==> src/rtl/adder_arbiter.sv <==
// Round-robin front end for one shared pipelined 8-bit adder: grants one
// requester per cycle, registers its operands and returns the tagged result.
module adder_arbiter #(
  parameter int NUM_REQ     = 4,
  parameter int ADD_LATENCY = 2,
  parameter int ID_W        = 2
) (
  input  logic                   clk,
  input  logic                   rst,
  input  logic [NUM_REQ-1:0]     req_valid,
  input  logic [NUM_REQ*8-1:0]   req_a,
  input  logic [NUM_REQ*8-1:0]   req_b,
  output logic [NUM_REQ-1:0]     req_ready,
  output logic [7:0]             add_a,
  output logic [7:0]             add_b,
  input  logic [7:0]             add_sum,
  input  logic                   add_cout,
  output logic                   rsp_valid,
  output logic [ID_W-1:0]        rsp_id,
  output logic [7:0]             rsp_sum,
  output logic                   rsp_cout,
  output logic                   busy
);

  localparam int              DEPTH   = ADD_LATENCY + 1;
  localparam logic [ID_W-1:0] LAST_ID = ID_W'(NUM_REQ - 1);

  if (ID_W != $clog2(NUM_REQ)) begin : g_bad_id_w
    $error("adder_arbiter: ID_W must equal clog2(NUM_REQ)");
  end
  if (ADD_LATENCY < 1) begin : g_bad_latency
    $error("adder_arbiter: ADD_LATENCY must be at least 1");
  end

  logic [ID_W-1:0]             ptr_q, ptr_d;
  logic [7:0]                  add_a_q, add_a_d;
  logic [7:0]                  add_b_q, add_b_d;
  logic [DEPTH-1:0]            tag_vld_q;
  logic [DEPTH-1:0][ID_W-1:0]  tag_id_q;
  logic                        rsp_valid_q;
  logic [ID_W-1:0]             rsp_id_q;
  logic [7:0]                  rsp_sum_q;
  logic                        rsp_cout_q;

  logic [NUM_REQ-1:0]          upper_mask;
  logic [NUM_REQ-1:0]          masked_req;
  logic [NUM_REQ-1:0]          pick_vec;
  logic [ID_W-1:0]             gnt_id;
  logic                        hs;
  logic [7:0]                  a_sel, b_sel;

  // Requesters at or above the pointer win first; if none are valid the
  // search wraps to the lowest-indexed valid requester.
  always_comb begin
    // NOTE: every always_comb output gets a default first so no path leaves
    // it unassigned, which would infer a latch.
    upper_mask = '0;
    for (int j = 0; j < NUM_REQ; j++) begin
      upper_mask[j] = (ID_W'(j) >= ptr_q);
    end
    masked_req = req_valid & upper_mask;
    pick_vec   = (|masked_req) ? masked_req : req_valid;

    gnt_id = '0;
    for (int j = NUM_REQ - 1; j >= 0; j--) begin
      if (pick_vec[j]) gnt_id = ID_W'(j);
    end

    hs = (|req_valid) & ~rst;

    req_ready = '0;
    a_sel     = '0;
    b_sel     = '0;
    for (int j = 0; j < NUM_REQ; j++) begin
      req_ready[j] = hs & (gnt_id == ID_W'(j));
      if (gnt_id == ID_W'(j)) begin
        a_sel = req_a[8*j +: 8];
        b_sel = req_b[8*j +: 8];
      end
    end
  end

  always_comb begin
    ptr_d   = ptr_q;
    add_a_d = add_a_q;
    add_b_d = add_b_q;
    if (hs) begin
      ptr_d   = (gnt_id == LAST_ID) ? '0 : gnt_id + ID_W'(1);
      add_a_d = a_sel;
      add_b_d = b_sel;
    end
  end

  // The tag pipeline is one stage longer than the adder so the response
  // register captures add_sum on the edge after it becomes valid.
  always_ff @(posedge clk) begin
    // NOTE: sequential state uses non-blocking assignments so every register
    // samples pre-edge values regardless of statement order.
    if (rst) begin
      ptr_q       <= '0;
      add_a_q     <= '0;
      add_b_q     <= '0;
      tag_vld_q   <= '0;
      tag_id_q    <= '0;
      rsp_valid_q <= 1'b0;
      rsp_id_q    <= '0;
      rsp_sum_q   <= '0;
      rsp_cout_q  <= 1'b0;
    end else begin
      ptr_q       <= ptr_d;
      add_a_q     <= add_a_d;
      add_b_q     <= add_b_d;
      tag_vld_q   <= {tag_vld_q[DEPTH-2:0], hs};
      tag_id_q    <= {tag_id_q[DEPTH-2:0], gnt_id};
      rsp_valid_q <= tag_vld_q[DEPTH-1];
      rsp_id_q    <= tag_id_q[DEPTH-1];
      rsp_sum_q   <= add_sum;
      rsp_cout_q  <= add_cout;
    end
  end

  assign add_a     = add_a_q;
  assign add_b     = add_b_q;
  assign rsp_valid = rsp_valid_q;
  assign rsp_id    = rsp_id_q;
  assign rsp_sum   = rsp_sum_q;
  assign rsp_cout  = rsp_cout_q;
  assign busy      = |tag_vld_q;

endmodule

==> config.mk <==
export PLATFORM = ihp-sg13g2
export DESIGN_NAME = adder_arbiter
export DESIGN_NICKNAME = d
export VERILOG_FILES = /design/src/rtl/adder_arbiter.sv
export SDC_FILE = /design/constraint.sdc
export NUM_CORES = 1
export LEC_CHECK = 0
export BUFFER_PORTS_ARGS = -buffer_cell sg13g2_buf_4
export CAP_MARGIN = 20
export CORE_MARGIN = 22
export CORE_UTILIZATION = 48
export DETAILED_ROUTE_END_ITERATION = 8
export PLACE_DENSITY = 0.82
export SLEW_MARGIN = 20
export SYNTH_ARGS = -nofsm -noshare
export SYNTH_HDL_FRONTEND = slang
export SYNTH_SLANG_ARGS = --single-unit
==> constraint.sdc <==
create_clock -name clk -period 1.7 [get_ports clk]
set_clock_uncertainty 0.15 [all_clocks]
set_input_delay 0.255 -clock clk [delete_from_list [all_inputs] [get_ports clk]]
set_output_delay 0.255 -clock clk [all_outputs]
set_load 0.01 [all_outputs]
==> results of run 1 <==
-- cell type report --
| type | instances | area share [%] |
|---|---|---|
| flip-flops and latches | 39 | 33.6 |
| repair buffers | 139 | 32.0 |
| multi-input cells | 121 | 23.2 |
| tie cells | 39 | 4.97 |
| inverters | 38 | 3.92 |
| clock buffers | 9 | 2.29 |
| clock inverters | 1 | 0.0955 |
-- cell usage after synthesis --
cell,instances,area [µm²]
a21oi_1,4,36.3
a21oi_2,1,14.5
a221oi_1,35,508
a22oi_1,17,184
and2_1,3,27.2
buf_1,10,72.6
buf_16,2,90.7
buf_2,2,18.1
buf_4,2,29.0
buf_8,2,47.2
dfrbpq_1,39,1910
inv_1,35,191
inv_2,2,14.5
inv_8,1,18.1
nand2_1,4,29.0
nand2b_1,3,27.2
nor2_1,3,21.8
nor2_2,1,10.9
nor2b_1,20,181
nor3_1,22,200
nor4_1,2,21.8
o21ai_1,5,45.4
or3_1,1,12.7
tiehi,1,7.26
-- sequential cells by signal (all words and copies together) (netlist names) --
name and cells:
rsp_valid 1, tag_vld_q 3, add_b 8, rsp_cout 1, ptr_q 2, tag_id_q 6, add_a 8, rsp_id 2
rsp_sum 8
-- per-layer routing --
metal	wire length (µm)	share of wire, %	up-vias	track usage [%]
Metal2	5190	49	937	20.9
Metal3	4840	46	100	13.6
Metal5	32	0.30	-	0
Metal1	-	-	1117	-
Metal4	511	4.8	2	0.0538
-- power groups by stage --
stage	combinational [mW]	sequential (mW)	clock, mW
2_1_floorplan	0.194	1.36	0
4_1_cts	0.404	1.35	0.405
5_1_grt	0.441	1.35	0.437
3_3_place_gp	0.391	1.36	0
6_report	0.404	1.35	0.390
3_5_place_dp	0.403	1.36	0
-- cell usage in the layout (no fill, tap or decap), types with 2 or more instances in the layout --
cell type / n
o21ai_1: 5
a21oi_1: 4
and2_1: 3
dfrbpq_1: 38
inv_1: 36
a221oi_1: 35
nand2_1: 4
buf_4: 120
nor2_1: 3
nor4_1: 2
buf_1: 27
a22oi_1: 17
tiehi: 39
nor3_1: 22
nand2b_1: 3
nor2b_1: 20
inv_2: 2
-- metrics by stage --
step | setup slack, ns | instance area [µm²] | hold WS (ns)
6_report | 0.122 | 5700 | 0.0305
3_5_place_dp | 0.177 | 5540 | 0.0986
4_1_cts | 0.0282 | 5680 | 0.0179
5_1_grt | 0.0288 | 5700 | 0.00469
3_3_place_gp | 0.210 | 5540 | 0.0980
2_1_floorplan | 0.448 | 4000 | 0.0964
-- worst max-delay path: stages, from the launching register on --
cell and delay [ns]:
dfrbpq_2 0.26, and2_1 0.13, o21ai_1 0.06, a21oi_1 0.11
nor2_1 0.06, nor4_1 0.18, buf_4 0.15
-- cells by family after synthesis --
family | Yosys count | synth area share [%]
AO/OA/AOI/OAI | 62 | 21.2
AND/OR/NAND/NOR | 59 | 14.3
buffers and inverters | 56 | 12.9
flip-flops | 39 | 51.4
other | 1 | 0.195
-- repair_timing --
action                                  CTS  global route
gates resized for setup                   0             1
endpoints found under the setup margin    0             2
hold endpoints to repair                  0             1
setup buffers                             0             0
hold buffers                              0             1
-- worst max path at each step --
stage                            end  depth (start not counted)                  start
2_1_floorplan           req_ready[1]                          6           req_valid[2]
3_3_place_gp   add_a[7]$_SDFFE_PP0P_                          6           req_valid[3]
3_5_place_dp   add_a[1]$_SDFFE_PP0P_                          6           req_valid[3]
4_1_cts                 req_ready[0]                          6  ptr_q[1]$_SDFFE_PP0P_
5_1_grt                 req_ready[0]                          6  ptr_q[1]$_SDFFE_PP0P_
6_report                req_ready[0]                          6  ptr_q[1]$_SDFFE_PP0P_
==> impl_metrics.yaml, run 1 <==
run_status:
  outcome: "finished, final reports clean"
pwr:
  peakVddDrop_uv: 2320
  p_leak_nw: 164
  switchingPower_mw: 0.404
  p_per_area_mw_per_mm2: 376
  power_mw: 2.14
  clockPowerShare_pct: 18.2
  combPwrFrac_pct: 18.9
  switching_share_pct: 18.9
  pwr-share-seq_pct: 62.9
  p_int_mw: 1.74
floorplan:
  io_pins: 112
  rows: 23
  fp.dieW_um: 132
  core-area_mm2: 0.00764
  dieArea_mm2: 0.0174
  die_h_um: 132
  nWellTaps: 0
  start_util_pct: 48.7
grt:
  grt_pass1_vias: 2161
  grt_overflow: 0
  antenna_found_initial: 0
  grt_use_total_pct: 8.42
  grt_max_degree: 9
  grt_pass1_wl_mm: 15.6
cells_and_area:
  area_delta_synth_final_pct: 53.2
  final_nets: 466
  post-route-util_pct: 74.6
  instances_no_fill: 386
  register_area_mm2: 0.00191
  drive_gt1_share_pct: 32.6
  insertedDiodeCount: 0
  multiInputGateArea_mm2: 0.00132
  nFillCells: 358
clock_network:
  clock-root-buffer: "buf_4"
  numCtsBuffers: 9
  h-tree-depth: 3
  clk_pin_slew_worst_paths_ns: 0.04
  cts_tree: "built"
  clock_latency_ns: 0.22
  cts_buffer_depth: 2
  cts_sinks: 39
detailed_routing:
  drt-pass1-iter-count: 4
  vias_per_cell: 5.59
  drt-total-wl_mm: 10.6
  vias: 2156
  first_iter_violations: 243
  wl_per_cell_um: 27.4
  postRouteAntennaNets: 0
  drcViolationCount: 0
hold_path:
  hold_path_depth: 2
  hp-class: "in -> reg"
  holdPathEnd: "tag_id_q[0]$_SDFF_PP0_"
  min_from: "rst"
timing:
  drv_fanout: 0
  rsz0062_at_grt: "false"
  worstMarginPinSlew_ns: 0.261
  max-slew-margin-rel_pct: 89.6
  hold_viol: 0
  fin_crit_sh_pct: 92.8
  max_freq_ghz: 0.634
  fin_setup_tns_ns: 0
  slew_viol_final: 0
  min_period_ns: 1.58
  setup_viol: 0
setup_path:
  cp.arrival_ns: 1.17
  worstSetupStartpointType: "flop"
  r2r_start: "ptr_q[1]$_SDFFE_PP0P_"
  end_kind: "primary output"
  ff2ff_path_depth: 6
  critPathMaxFanout: 8
  critical_path_class: "reg -> out"
  reg2reg_to: "add_a[5]$_SDFFE_PP0P_"
  cp.required_ns: 1.29
  reg2reg_slack_ns: 0.27
synthesis:
  synth-seq-cells: 39
  synth.distinct_cells: 24
  ys.warnings.count: 1
  avgSynthCellArea_um2: 17.1
  synth_cells: 217
  synth-seq-area-share_pct: 51.4
  syn-cell-area_mm2: 0.00372
placed_design:
  gp_congestion: 0.609
  io_buffers: 111
  dp_hpwl_mm: 9.02
  placed_cells: 375
run:
  max-cap-violations: 0
No activity file was read; power rests on OpenSTA's default activity.
==> inputs of run 2 (changes only) <==
Settings changed: CORE_UTILIZATION 48 to 25, PLACE_DENSITY 0.82 to unset.
==> impl_metrics.yaml, run 2 (synthesis gave the netlist of run 1 again) <==
run_status:
  outcome: "finished, final reports clean"
placed_design:
  io_buffers: 111
  gp_congestion: 0.587
  post-place-ws_ns: 0.141
  dp_hpwl_mm: 9.15
cells_and_area:
  nFillCells: 937
  final_common_cell: "buf_4"
  drive_gt1_share_pct: 33.2
  final_cell_mix: "120 x buf_4, 39 x tiehi, 38 x dfrbpq_1"
  insertedDiodeCount: 0
  area_delta_synth_final_pct: 53.3
  final_nets: 466
detailed_routing:
  drcViolationCount: 0
  wl_metal3_mm: 4.92
  drt-total-wl_mm: 10.8
  vias: 2054
  vias_per_cell: 5.32
  metal4_length_um: 89
  wl_per_cell_um: 27.9
  postRouteAntennaNets: 0
  drt-pass1-iter-count: 4
  wl_metal2_mm: 5.76
  first_iter_violations: 76
timing:
  slew_viol_final: 0
  rsz0062_at_grt: "false"
  drv_fanout: 0
  worst_slack_ns: 0.153
  fin_setup_tns_ns: 0
  setup_viol: 0
  hold_viol: 0
  worstMarginPinSlew_ns: 0.274
  fin_crit_sh_pct: 91.0
  min_period_ns: 1.55
  max-slew-margin-rel_pct: 89.1
  max_freq_ghz: 0.646
grt:
  grt_pass1_vias: 2208
  grt_pass1_wl_mm: 15.9
  antenna_found_initial: 0
  grt_max_degree: 9
  grt_use_total_pct: 5.26
  grt_overflow: 0
floorplan:
  io_pins: 112
  nWellTaps: 0
  start_util_pct: 25.3
  core-area_mm2: 0.0147
  dieArea_mm2: 0.0275
  die_h_um: 166
  fp.dieW_um: 166
  rows: 32
clock_network:
  cts_buffer_depth: 2
  clock_latency_ns: 0.22
  numCtsBuffers: 9
  clk_pin_slew_worst_paths_ns: 0.04
  cts_tree: "built"
  cts_sinks: 39
  clock-root-buffer: "buf_4"
  h-tree-depth: 3
setup_path:
  cp.required_ns: 1.29
  end_kind: "primary output"
  cp.arrival_ns: 1.14
  worstSetupStartpointType: "flop"
  critical_path_class: "reg -> out"
  ff2ff_path_depth: 7
  critPathMaxFanout: 5
pwr:
  peakVddDrop_uv: 7060
  p_per_area_mw_per_mm2: 378
  p_leak_nw: 599
hold_path:
  hold_path_depth: 2
  hp-class: "in -> reg"
run:
  max-cap-violations: 0
[run 2: cell types whose count changed in the layout (fill, tap and decap cells not counted)]
cell and change:
buf_1 -2, buf_2 +2
[run 2: area by class of cell]
class / count / area [µm²] / share of cell area [%]
multi-input cells: 121 / 1320 / 23.2
flip-flops and latches: 39 / 1910 / 33.5
inverters: 38 / 223 / 3.91
clock inverters: 1 / 5.44 / 0.0955
clock buffers: 9 / 131 / 2.29
repair buffers: 139 / 1830 / 32.0
tie cells: 39 / 283 / 4.96
[run 2: critical path, stage by stage (launching register included)]
cell      delay, ns
dfrbpq_2       0.24
and2_1         0.12
o21ai_1        0.06
a21oi_1        0.12
nor2_1         0.06
nor4_1         0.17
buf_4          0.15
[run 2: power breakdown]
part	total, mW	internal [mW]	switching [mW]
clock network	0.402	0.196	0.205
logic	0.407	0.221	0.186
registers	1.35	1.32	0.0232
total	2.15	1.74	0.415
[run 2: what timing repair did]
item	4_1_cts	5_1_grt
resized for setup	0	2
setup buffers	0	0
hold endpoints to repair	0	1
hold buffers	0	1
endpoints found under the setup margin	0	2
[run 2: path summary, 6_finish.rpt]
path	from	endpoint	slack, ns
max reg2reg	ptr_q[1]$_SDFFE_PP0P_	add_a[3]$_SDFFE_PP0P_	0.29
min	add_cout	rsp_cout$_SDFF_PP0_	0.03
min reg2reg	tag_id_q[5]$_SDFF_PP0_	rsp_id[1]$_SDFF_PP0_	0.11
max	ptr_q[1]$_SDFFE_PP0P_	req_ready[0]	0.15
[run 2: metrics by stage]
| step | hold slack, ns | instances | total power, mW | area, µm² | utilization (%) |
|---|---|---|---|---|---|
| after global placement | 0.0993 | 375 | 1.76 | 5550 | 37.8 |
| after global routing | 0.00105 | 386 | 2.25 | 5700 | 38.8 |
| final | 0.0297 | 386 | 2.15 | 5700 | 38.8 |
| after floorplan | 0.0964 | 255 | 1.56 | 4000 | - |
| after CTS | 0.0184 | 385 | 2.17 | 5680 | 38.7 |
| after detailed placement | 0.0978 | 375 | 1.77 | 5550 | 37.8 |
[run 2: routing by layer]
layer / share of wire (%) / vias to the layer above / GRT usage [%]
Metal1: - / 1115 / -
Metal2: 53 / 914 / 12.9
Metal3: 46 / 25 / 8.65
Metal4: 0.83 / 0 / 0
Metal5: 0 / - / 0
==> inputs of run 3 (changes only) <==
--- a/constraint.sdc
+++ b/constraint.sdc
@@ -3,3 +3,3 @@
 set_input_delay 0.255 -clock clk [delete_from_list [all_inputs] [get_ports clk]]
 set_output_delay 0.255 -clock clk [all_outputs]
-set_load 0.01 [all_outputs]
+set_load 0.05 [all_outputs]
==> impl_metrics.yaml, run 3 (synthesis gave the netlist of run 1 again) <==
placed_design:
  dpl_cell_area_mm2: 0.00556
  dp_hpwl_mm: 9.45
  io_buffers: 111
  gp_congestion: 0.587
detailed_routing:
  drt-total-wl_mm: 11.1
  wl_metal3_mm: 5.12
  vias_per_cell: 5.41
  first_iter_violations: 44
  postRouteAntennaNets: 0
  vias: 2106
  drcViolationCount: 0
  wl_per_cell_um: 28.5
  wl_metal2_mm: 5.83
  metal4_length_um: 144
  drt-pass1-iter-count: 4
clock_network:
  cts_buffer_depth: 2
  clock-root-buffer: "buf_4"
  clk_pin_slew_worst_paths_ns: 0.04
  h-tree-depth: 3
  cts_tree: "built"
  cts_sinks: 39
  numCtsBuffers: 9
  clock_latency_ns: 0.23
timing:
  fin_setup_tns_ns: 0
  rsz0062_at_grt: "false"
  hold_viol: 0
  max-slew-margin-rel_pct: 86.5
  max_freq_ghz: 0.634
  fin_crit_sh_pct: 92.8
  min_period_ns: 1.58
  setup_viol: 0
  slew_viol_final: 0
  drv_fanout: 0
  worstMarginPinSlew_ns: 0.338
setup_path:
  end_kind: "primary output"
  reg2reg_slack_ns: 0.26
  cp.required_ns: 1.29
  cp.arrival_ns: 1.17
  critPathMaxFanout: 6
  ff2ff_path_depth: 6
  worstSetupStartpointType: "flop"
  critical_path_class: "reg -> out"
pwr:
  power_mw: 2.25
  switchingPower_mw: 0.509
  switching_share_pct: 22.6
  peakVddDrop_uv: 4240
  p_int_mw: 1.74
  combPwrFrac_pct: 22.4
  pwr-share-seq_pct: 59.7
  p_leak_nw: 595
  clockPowerShare_pct: 17.9
  p_per_area_mw_per_mm2: 391
floorplan:
  io_pins: 112
  start_util_pct: 25.3
  fp.dieW_um: 166
  core-area_mm2: 0.0147
  die_h_um: 166
  dieArea_mm2: 0.0275
  rows: 32
  nWellTaps: 0
grt:
  grt_pass1_wl_mm: 16.4
  antenna_found_initial: 0
  grt_overflow: 0
  grt_pass1_vias: 2178
  grt_use_total_pct: 5.48
  grt_max_degree: 9
run_status:
  outcome: "finished, final reports clean"
cells_and_area:
  final_common_cell: "buf_4"
  nFillCells: 947
  final_area_mm2: 0.00576
  insertedDiodeCount: 0
  final_cell_mix: "120 x buf_4, 39 x tiehi, 38 x dfrbpq_1"
  area_delta_synth_final_pct: 54.8
  drive_gt1_share_pct: 33.7
  final_nets: 469
hold_path:
  hold_path_depth: 2
  hp-class: "in -> reg"
run:
  max-cap-violations: 0
-- run 3: cell types whose count changed in the layout (fill, tap and decap cells not counted) --
cell / delta
nor4_2: +1
nor4_1: -1
nand2_1: -1
nand2_2: +1
buf_2: +1
dlygate4sd3_1: +2
-- run 3: cell type report --
type | count | area [µm²] | share of cell area [%]
Clock buffer | 9 | 131 | 2.27
Clock inverter | 1 | 5.44 | 0.0945
Inverter | 38 | 223 | 3.88
Multi-Input combinational cell | 121 | 1340 | 23.2
Sequential cell | 39 | 1910 | 33.2
Tie cell | 39 | 283 | 4.91
Timing Repair Buffer | 142 | 1870 | 32.5
-- run 3: path summary, 6_finish.rpt --
kind,from,endpoint
setup / recovery,ptr_q[1]$_SDFFE_PP0P_,req_ready[1]
hold / removal,rst,tag_id_q[5]$_SDFF_PP0_
setup reg to reg,ptr_q[1]$_SDFFE_PP0P_,add_a[7]$_SDFFE_PP0P_
hold reg to reg,tag_id_q[2]$_SDFF_PP0_,tag_id_q[4]$_SDFF_PP0_
-- run 3: worst max-delay path, stage by stage, from the launching register on --
cell,delay [ns]
dfrbpq_2,0.23
buf_2,0.12
a221oi_1,0.18
buf_1,0.15
and2_1,0.12
buf_4,0.13
-- run 3: power by group through the flow --
stage / logic, mW / registers [mW] / clock network [mW]
floorplan: 0.206 / 1.44 / 0
global placement: 0.492 / 1.36 / 0
CTS: 0.503 / 1.34 / 0.423
global route: 0.543 / 1.35 / 0.450
detailed placement: 0.501 / 1.36 / 0
finish: 0.505 / 1.35 / 0.404
-- run 3: stage by stage --
step	hold slack (ns)	std cells	utilization, %	setup WS [ns]
after global placement	0.101	376	37.8	0.199
after global routing	0.00135	389	39.2	0.00478
after detailed placement	0.0978	376	37.8	0.127
final	0.0255	389	39.2	0.122
after CTS	0.00947	386	38.7	0.000150
after floorplan	0.0964	255	-	0.0203
-- run 3: metal layers --
metal	vias up	global-route usage, %	share of wire [%]
Metal1	1119	-	-
Metal2	943	13.4	53
Metal3	44	9.02	46
Metal4	0	0	1.3
Metal5	-	0	0
-- run 3: what timing repair did --
item	4_1_cts	5_1_grt
endpoints found under the hold margin	0	3
setup buffers	0	0
hold buffers	0	3
resized for setup	0	4
endpoints found under the setup margin	0	3
